<file path="src/rtl/snes_usb_pkg.sv">
// Shared types and constants for the SNES B-bus to FT245 USB FIFO bridge.
package snes_usb_pkg;

  typedef enum logic [2:0] {
    StIdle,
    StRdPulse,
    StWrSetup,
    StWrPulse,
    StWrHold,
    StRecover
  } usb_state_e;

  localparam logic [7:0] ADDR_STATUS = 8'hFE;
  localparam logic [7:0] ADDR_DATA   = 8'hFF;

  localparam int unsigned RXV = 7;
  localparam int unsigned TXR = 6;
  localparam int unsigned ONE = 5;

  function automatic int unsigned max3(input int unsigned a, input int unsigned b,
                                       input int unsigned c);
    int unsigned m;
    m = (a > b) ? a : b;
    return (m > c) ? m : c;
  endfunction

endpackage

</file>
<file path="src/rtl/snes_strobe_sync.sv">
// Synchronizes the B-bus read/write strobes, keeps addr/data aligned with them,
// and produces single-cycle rising-edge pulses. Requires STAGES >= 2.
module snes_strobe_sync #(
  parameter int unsigned STAGES = 2
) (
  input  logic       clk,
  input  logic       rst_n,
  input  logic       rd_n,
  input  logic       wr_n,
  input  logic [7:0] addr,
  input  logic [7:0] data,
  output logic       rd_rise,
  output logic       wr_rise,
  output logic [7:0] addr_sync,
  output logic [7:0] data_sync
);

  logic [STAGES-1:0]      rd_q, wr_q;
  logic                   rd_prev_q, wr_prev_q;
  logic [STAGES-1:0][7:0] addr_q, data_q;

  always_ff @(posedge clk or negedge rst_n) begin
    if (!rst_n) begin
      rd_q      <= '1;
      wr_q      <= '1;
      rd_prev_q <= 1'b1;
      wr_prev_q <= 1'b1;
      addr_q    <= '0;
      data_q    <= '0;
    end else begin
      rd_q      <= {rd_q[STAGES-2:0], rd_n};
      wr_q      <= {wr_q[STAGES-2:0], wr_n};
      addr_q    <= {addr_q[STAGES-2:0], addr};
      data_q    <= {data_q[STAGES-2:0], data};
      rd_prev_q <= rd_q[STAGES-1];
      wr_prev_q <= wr_q[STAGES-1];
    end
  end

  assign rd_rise   = rd_q[STAGES-1] & ~rd_prev_q;
  assign wr_rise   = wr_q[STAGES-1] & ~wr_prev_q;
  assign addr_sync = addr_q[STAGES-1];
  assign data_sync = data_q[STAGES-1];

endmodule

</file>
<file path="src/rtl/snes_usb_bridge.sv">
// SNES $21FE/$21FF to FT245 USB FIFO bridge with one-byte RX and TX buffers
// and full ownership of the FT245 strobe timing.
module snes_usb_bridge
  import snes_usb_pkg::*;
#(
  parameter int unsigned RD_PULSE    = 3,
  parameter int unsigned WR_PULSE    = 2,
  parameter int unsigned RECOVER     = 2,
  parameter int unsigned SYNC_STAGES = 2
) (
  input  logic       clk,
  input  logic       rst_n,
  input  logic [7:0] addr,
  input  logic [7:0] snes_d_in,
  output logic [7:0] snes_d_out,
  output logic       snes_d_oe,
  input  logic       PARD_n,
  input  logic       PAWR_n,
  input  logic       usb_en,
  input  logic       usb_rxf_n,
  input  logic       usb_txe_n,
  output logic       usb_rd_n,
  output logic       usb_wr_n,
  input  logic [7:0] usb_d_in,
  output logic [7:0] usb_d_out,
  output logic       usb_d_oe,
  output logic       tx_overflow
);

  localparam int unsigned MaxCnt = max3(RD_PULSE, WR_PULSE, RECOVER);
  localparam int unsigned CntW   = $clog2(MaxCnt + 1);

  usb_state_e        state_q;
  logic [CntW-1:0]   cnt_q;
  logic              rx_valid_q, tx_full_q;
  logic [7:0]        rx_data_q, tx_data_q;
  logic [SYNC_STAGES-1:0] rxf_sync_q, txe_sync_q;
  logic              rd_rise, wr_rise;
  logic [7:0]        addr_s, data_s;
  logic              tx_ready;
  logic [7:0]        status;

  snes_strobe_sync #(
    .STAGES(SYNC_STAGES)
  ) u_strobe_sync (
    .clk      (clk),
    .rst_n    (rst_n),
    .rd_n     (PARD_n),
    .wr_n     (PAWR_n),
    .addr     (addr),
    .data     (snes_d_in),
    .rd_rise  (rd_rise),
    .wr_rise  (wr_rise),
    .addr_sync(addr_s),
    .data_sync(data_s)
  );

  always_ff @(posedge clk or negedge rst_n) begin
    if (!rst_n) begin
      rxf_sync_q <= '1;
      txe_sync_q <= '1;
    end else begin
      rxf_sync_q <= {rxf_sync_q[SYNC_STAGES-2:0], usb_rxf_n};
      txe_sync_q <= {txe_sync_q[SYNC_STAGES-2:0], usb_txe_n};
    end
  end

  // SNES read path is combinational from the raw pins so the data is valid within the strobe.
  always_comb begin
    tx_ready   = ~tx_full_q & usb_en;
    status     = '0;
    snes_d_oe  = 1'b0;
    snes_d_out = '0;
    if (usb_en) begin
      status[RXV] = rx_valid_q;
      status[TXR] = tx_ready;
      status[ONE] = 1'b1;
    end
    if (!PARD_n && addr == ADDR_STATUS) begin
      snes_d_oe  = 1'b1;
      snes_d_out = status;
    end else if (!PARD_n && addr == ADDR_DATA) begin
      snes_d_oe  = 1'b1;
      snes_d_out = rx_data_q;
    end
  end

  always_ff @(posedge clk or negedge rst_n) begin
    if (!rst_n) begin
      state_q     <= StIdle;
      cnt_q       <= '0;
      rx_valid_q  <= 1'b0;
      tx_full_q   <= 1'b0;
      rx_data_q   <= '0;
      tx_data_q   <= '0;
      tx_overflow <= 1'b0;
      usb_rd_n    <= 1'b1;
      usb_wr_n    <= 1'b1;
      usb_d_oe    <= 1'b0;
      usb_d_out   <= '0;
    end else begin
      unique case (state_q)
        StIdle: begin
          if (usb_en) begin
            if (tx_full_q && !txe_sync_q[SYNC_STAGES-1]) begin
              state_q   <= StWrSetup;
              usb_d_oe  <= 1'b1;
              usb_d_out <= tx_data_q;
            end else if (!rx_valid_q && !rxf_sync_q[SYNC_STAGES-1]) begin
              state_q  <= StRdPulse;
              usb_rd_n <= 1'b0;
              cnt_q    <= CntW'(RD_PULSE - 1);
            end
          end
        end
        StRdPulse: begin
          if (cnt_q == '0) begin
            rx_data_q  <= usb_d_in;
            rx_valid_q <= 1'b1;
            usb_rd_n   <= 1'b1;
            state_q    <= StRecover;
            cnt_q      <= CntW'(RECOVER - 1);
          end else begin
            cnt_q <= cnt_q - 1'b1;
          end
        end
        StWrSetup: begin
          usb_wr_n <= 1'b0;
          state_q  <= StWrPulse;
          cnt_q    <= CntW'(WR_PULSE - 1);
        end
        StWrPulse: begin
          if (cnt_q == '0) begin
            usb_wr_n <= 1'b1;
            state_q  <= StWrHold;
          end else begin
            cnt_q <= cnt_q - 1'b1;
          end
        end
        StWrHold: begin
          tx_full_q <= 1'b0;
          usb_d_oe  <= 1'b0;
          state_q   <= StRecover;
          cnt_q     <= CntW'(RECOVER - 1);
        end
        StRecover: begin
          if (cnt_q == '0) state_q <= StIdle;
          else             cnt_q   <= cnt_q - 1'b1;
        end
        default: state_q <= StIdle;
      endcase

      // SNES-side updates come last so a push in WR_HOLD overrides the clear.
      if (rd_rise && addr_s == ADDR_DATA && rx_valid_q) rx_valid_q <= 1'b0;
      if (rd_rise && addr_s == ADDR_STATUS) tx_overflow <= 1'b0;
      if (wr_rise && addr_s == ADDR_DATA) begin
        if (!tx_full_q || state_q == StWrHold) begin
          tx_data_q <= data_s;
          tx_full_q <= 1'b1;
        end else begin
          tx_overflow <= 1'b1;
        end
      end
    end
  end

endmodule

</file>
<file path="config.mk">
export PLATFORM = asap7
export DESIGN_NAME = snes_usb_bridge
export DESIGN_NICKNAME = d
export VERILOG_FILES = /design/src/rtl/snes_usb_pkg.sv /design/src/rtl/snes_strobe_sync.sv /design/src/rtl/snes_usb_bridge.sv
export SDC_FILE = /design/constraint.sdc
export NUM_CORES = 1
export LEC_CHECK = 0
export ABC_CLOCK_PERIOD_IN_PS = 430
export BUFFER_PORTS_ARGS = -buffer_cell BUFx3_ASAP7_75t_R
export CORE_ASPECT_RATIO = 2
export CORE_MARGIN = 1.5
export CORE_UTILIZATION = 45
export CORNER = TC
export CTS_BUF_LIST = BUFx16f_ASAP7_75t_R
export CTS_CLUSTER_DIAMETER = 50
export DETAILED_ROUTE_END_ITERATION = 12
export GPL_TIMING_DRIVEN = 0
export PLACE_DENSITY = 0.67
export SLEW_MARGIN = 30
export SYNTH_ARGS = -nofsm -noshare
export SYNTH_HDL_FRONTEND = slang
export SYNTH_SLANG_ARGS = --single-unit
</file>
<file path="constraint.sdc">
# times in ps, capacitances in fF
create_clock -name clk -period 430 [get_ports clk]
set_input_delay 43 -clock clk [delete_from_list [all_inputs] [get_ports clk]]
set_output_delay 43 -clock clk [all_outputs]
set_load 2 [all_outputs]
</file>
# [Yosys cells after proc, flatten, opt, wreduce, memory -nomap -nowiden]
# Index checks and enable logic that the tools add are counted.
[classes] mux=35 n_addsub=1 div=0 shift=0 reduce_logical=33 bitwise_logic=6 magnitude_cmp=0 multipliers=0 n_eq_ne=18
[ops] operator="8-bit equality test (second input constant)" n=4
[ops] operator="3-bit two-way mux" n=7
[ops] operator="3-bit case mux with 6 select lines" n=1
[ops] operator="1-bit two-way mux" n=16
[ops] operator="8-bit two-way mux" n=2
[ops] operator="2-bit != test (second input constant)" n=8
[ops] operator="5-bit AND reduction" n=3
[ops] operator="2-bit two-way mux" n=5
[ops] operator="2-bit nonzero test" n=5
[ops] operator="1-bit logical AND" n=8
[ops] operator="2-bit case mux with 4 select lines" n=1
[ops] operator="2-bit AND reduction" n=4
[ops] operator="3-bit by 2-bit equality test with 1-bit output (second input constant)" n=2
[ops] operator="3-bit equality test (second input constant)" n=2
[ops] operator="1-bit case mux with 2 select lines" n=3
[ops] operator="3-bit AND reduction" n=2
[ops] operator="1-bit logical NOT" n=5
[ops] operator="4-bit nonzero test" n=1
[ops] operator="2-bit OR reduction" n=2
[ops] operator="1-bit bitwise AND" n=3
[ops] operator="3-bit by 1-bit equality test with 1-bit output (second input constant)" n=1
[ops] operator="3-bit logical NOT" n=1
[ops] operator="3-bit != test (second input constant)" n=1
[ops] operator="1-bit NOT" n=3
[ops] operator="other kinds (3)" n=3
[totals] rom_bits=0 latchBits=0 in_bits=31 ramBits=0 memories=0 regBits=77 elab_cells=114

# [Longest topological paths before layout]
[depth] depth_word=6 mapped_depth=6 depth_no_buf=4

# [By module]
# From an unflattened synthesis, not the netlist that was laid out.
[unflattened] hier_cells=289 hier_area_um2=46.569
[by_module_without_submodules] module="snes_usb_bridge" area_each_um2=29.000 cells_each=196 n_inst=1 seq_area_each_um2=14.784
[by_module_without_submodules] module="snes_strobe_sync" area_each_um2=17.569 cells_each=93 n_inst=1 seq_area_each_um2=14.405

# [Least setup slack after synthesis]
# Ideal clock, no wire load.
[synth_path] path_type="register -> register" from="register u_strobe_sync.addr_q (netlist bit u_strobe_sync.addr_sync[3])" to="register tx_data_q[0]" path_slack_ps=203.2 t_arrival_ps=201.7 stages_incl_launch_ff=6 path_buffers=1 cell_sequence="DFFASRHQNx1 -> OR4x1 -> OR5x1 -> BUFx6f -> OA21x2 -> AOI21x1"
[synth_via] elab_chain_len=3
[synth_lines] element="start, declared" line_no="snes_strobe_sync.sv:20" text="logic [STAGES-1:0][7:0] addr_q, data_q;"
[synth_lines] element="start signal, assigned" line_no="snes_strobe_sync.sv:33" text="addr_q <= {addr_q[STAGES-2:0], addr};"
[synth_lines] element="8-bit equality test" line_no="snes_usb_bridge.sv:156" text="if (wr_rise && addr_s == ADDR_DATA) begin"
[synth_lines] element="1-bit logical AND" line_no="snes_usb_bridge.sv:156"
[synth_lines] element="2-bit AND reduction (no source line)"
[synth_lines] element="end signal, assigned" line_no="snes_usb_bridge.sv:158" text="tx_data_q <= data_s;"
[synth_lines] element="end, declared" line_no="snes_usb_bridge.sv:36" text="logic [7:0] rx_data_q, tx_data_q;"
# No other way between the ends.
# A chain may end at the register's enable or synchronous reset.

# [Final worst setup path]
[layout_path] from="input addr[3]" to="output snes_d_out[2]"
[layout_via] elab_chain_len=4 elab_cells_between_ends=6 cone_classes="eq/ne: 2; mux: 2; reduce/logical: 2"
[layout_lines] element="start, declared" line_no="snes_usb_bridge.sv:13" text="input logic [7:0] addr,"
[layout_lines] element="8-bit equality test" line_no="snes_usb_bridge.sv:82" text="end else if (!PARD_n && addr == ADDR_DATA) begin"
[layout_lines] element="1-bit logical AND" line_no="snes_usb_bridge.sv:82"
[layout_lines] element="8-bit two-way mux" line_no="snes_usb_bridge.sv:82"
[layout_lines] element="8-bit two-way mux (*)" line_no="snes_usb_bridge.sv:79" text="if (!PARD_n && addr == ADDR_STATUS) begin"
[layout_lines] element="end, declared" line_no="snes_usb_bridge.sv:15" text="output logic [7:0] snes_d_out,"
# Mark *: on every way between the ends. The rest lies on a longest branch, timed or not.

==> results.cfg <==
[placed_design]
place_hpwl_um = 562
place_congestion = 0.576
io_buffer_count = 51
post-place-cells = 475

[logic_synthesis]
synth_flop_cell = DFFASRHQNx1
seq_area_frac_synth_pct = 67.7
async_flop_share_pct = 100
yosysUniqueCellTypes = 27
syn_inst = 246
avgSynthCellArea_um2 = 0.175
syn-cell-area_um2 = 43.1
synth_top_area_cell = DFFASRHQNx1
ys_seq_elements = 77
synth.most_common_cell = DFFASRHQNx1
synth_common_cells = DFFASRHQNx1 (77), INVx1 (51), OA21x2 (25)
synth_warnings = 1
yosysTopAreaCellShare_pct = 67.7
synth_area_leaders = DFFASRHQNx1 (68%), OA21x2 (5.9%), INVx1 (5.2%)

[pwr]
leakage_nw = 42.6
intPower_uw = 404
vdd_drop_max_mv = 2.69
switchingPower_uw = 172
seqPwrFrac_pct = 36.5
comb_power_share_pct = 22.0
power_density_nw_per_um2 = 9710
clock_power_share_pct = 41.5
sw_frac_of_total_pct = 29.9

[route]
drt_iter0_drc = 80
drc = 0
via_per_inst = 5.16
wirelength_um = 730
dr.pass1.iters = 4
routedWlPerCell_um = 1.43
num_vias = 2638
postRouteAntennaNets = 0

[grt]
grt_first_pass_wirelength_um = 1200
gr-total-overflow = 0
use_m2_pct = 9.01
grt_max_degree = 31
use_m4_pct = 2.54
grt_pass1_vias = 2722
grt_usage_pct = 5.68
busiest_layer = M3
grt.m3_usage_pct = 12.9

[critical_path]
worstSetupPathType = input port to output port
path_max_fanout = 5
startpoint_type = input port
cp.required_ps = 387
end_kind = output port
cp.arrival_ps = 222

[sta]
slew_violations = 0
tightestPinTransition_ps = 82.2
rsz0062_at_grt = false
finalCritPeriodShare_pct = 61.7
finalCriticalPeriod_ps = 265
final.setup.tns_ps = 0
max_freq_mhz = 3770
relSlewSlack_pct = 74.3
finClkSkew_ps = 4.01
finalSetupViolCount = 0
hold_viol = 0

[clock_tree]
cts_root_buffer = BUFx16f
clock_sinks = 77
cts_buffers = 9
cts_tree = done
clkTransAtPathRegs_ps = 10
clk_latency_ps = 47
cts.repair.resized = 0
ctsHtreeMaxLevel = 3
post-cts-setup-buffers = 0
cts_buffer_depth = 2

[layout]
finalNonFillerCells = 511
final_nets = 437
n_antenna_cell = 0
area_growth_pct = 37.5
drive_above_1_share_pct = 32.1

[floorplan]
core_um2 = 92.6
boundaryPins = 52
initial_core_util_pct = 46.6
num_rows = 50
dieArea_um2 = 167
fp.dieW_um = 9.92
die_h_um = 16.8

[flow_run]
drv_cap = 0

[outcome]
status = complete, no violations

[worst_hold_path]
min_path_type = input port to async pin
## logic make-up (layout without fill, tap and decap cells)
family | Yosys count | in the layout | synth area share, %
DFF | 77 | 77 | 67.7
buffers and inverters | 59 | 148 | 6.86
AOI/OAI and AO/OA | 57 | 57 | 13.9
and+or+nand+nor | 52 | 52 | 11.5
other | 1 | 77 | 0.101
## worst max-delay path: stages
cell and delay (ps):
BUFx2 14, BUFx3 17, AND4x1 32, AND5x2 48, NAND2x1 28, NOR2x1 17
BUFx3 22
## power by group through the flow
stage / registers [mW] / clock network (mW) / logic [mW]
floorplan: 0.211 / 0 / 0.0965
global placement: 0.213 / 0 / 0.119
detailed placement: 0.213 / 0 / 0.123
CTS: 0.210 / 0.242 / 0.127
global route: 0.212 / 0.249 / 0.133
finish: 0.210 / 0.239 / 0.127
## flip-flops by register name, indices dropped and copies added (netlist names), 3 cells and up
signal                   flops
rx_data_q                    8
state_q                      3
tx_data_q                    8
u_strobe_sync.addr_q         8
u_strobe_sync.addr_sync      8
u_strobe_sync.data_q         8
u_strobe_sync.data_sync      8
usb_d_out                    8
## timing repair
item,in CTS,in global routing
endpoints found under the hold margin,20,0
setup endpoints to repair,0,0
hold buffers,20,0
## worst paths after layout
| kind | slack [ps] | cells past startpoint | end | from |
|---|---|---|---|---|
| min reg2reg | 44 | 1 | u_strobe_sync.data_sync[0]$_DFF_PN0_ | u_strobe_sync.data_q[0]$_DFF_PN0_ |
| max | 165 | 7 | snes_d_out[2] | addr[3] |
| max reg2reg | 190 | 5 | tx_data_q[6]$_DFFE_PN0P_ | u_strobe_sync.addr_sync[3]$_DFF_PN0_ |
| min | 1 | 1 | usb_d_out[7]$_DFFE_PN0P_ | rst_n |
| min in group clk | 13 | 2 | u_strobe_sync.data_q[7]$_DFF_PN0_ | snes_d_in[7] |
| max in group asynchronous | 338 | 2 | rxf_sync_q[1]$_DFF_PN1_ | rst_n |
## layer usage
layer  wire length (um)  up-vias
M1                    -     1021
M2                  214     1471
M3                  417      101
M4                   52       45
M5                   46        0
M6                    0        0
M7                    0        -
## final cells by class
| cell class | instances | area [um^2] |
|---|---|---|
| sequential | 77 | 29.2 |
| multi-input combinational | 109 | 10.9 |
| tap | 100 | 2.92 |
| timing repair buffer | 73 | 6.56 |
| clock buffer | 9 | 2.89 |
| tie | 77 | 3.37 |
| buffer | 8 | 0.729 |
| clock inverter | 7 | 0.510 |
| fill | 508 | 33.2 |
| inverter | 51 | 2.23 |
## cells in the final DEF, fill, tap and decap left out, types with 3 or more instances in the layout
master       instances
AND2x2               5
AND3x1               5
AND4x1               3
AO21x1              14
AO22x1               3
AOI21x1              8
BUFx16f             11
BUFx2               22
BUFx3               56
DFFASRHQNx1         77
INVx1               52
INVx3                3
NAND2x1             12
NOR2x1              15
OA21x2              25
OR3x1                4
TIEHIx1             77
## stage by stage
step / hold slack, ps / area [um^2] / power, mW / util (%) / setup WS, ps
2_1_floorplan: 16.3 / 46.5 / 0.307 / - / 203
3_3_place_gp: 46.6 / 53.8 / 0.331 / 58.2 / 184
3_5_place_dp: 47.1 / 54.5 / 0.336 / 58.9 / 181
4_1_cts: 3.08 / 59.3 / 0.579 / 64.1 / 164
5_1_grt: 2.40 / 59.3 / 0.594 / 64.1 / 156
6_report: 1.15 / 59.3 / 0.576 / 64.1 / 165
No activity file was read; power rests on OpenSTA's default activity.
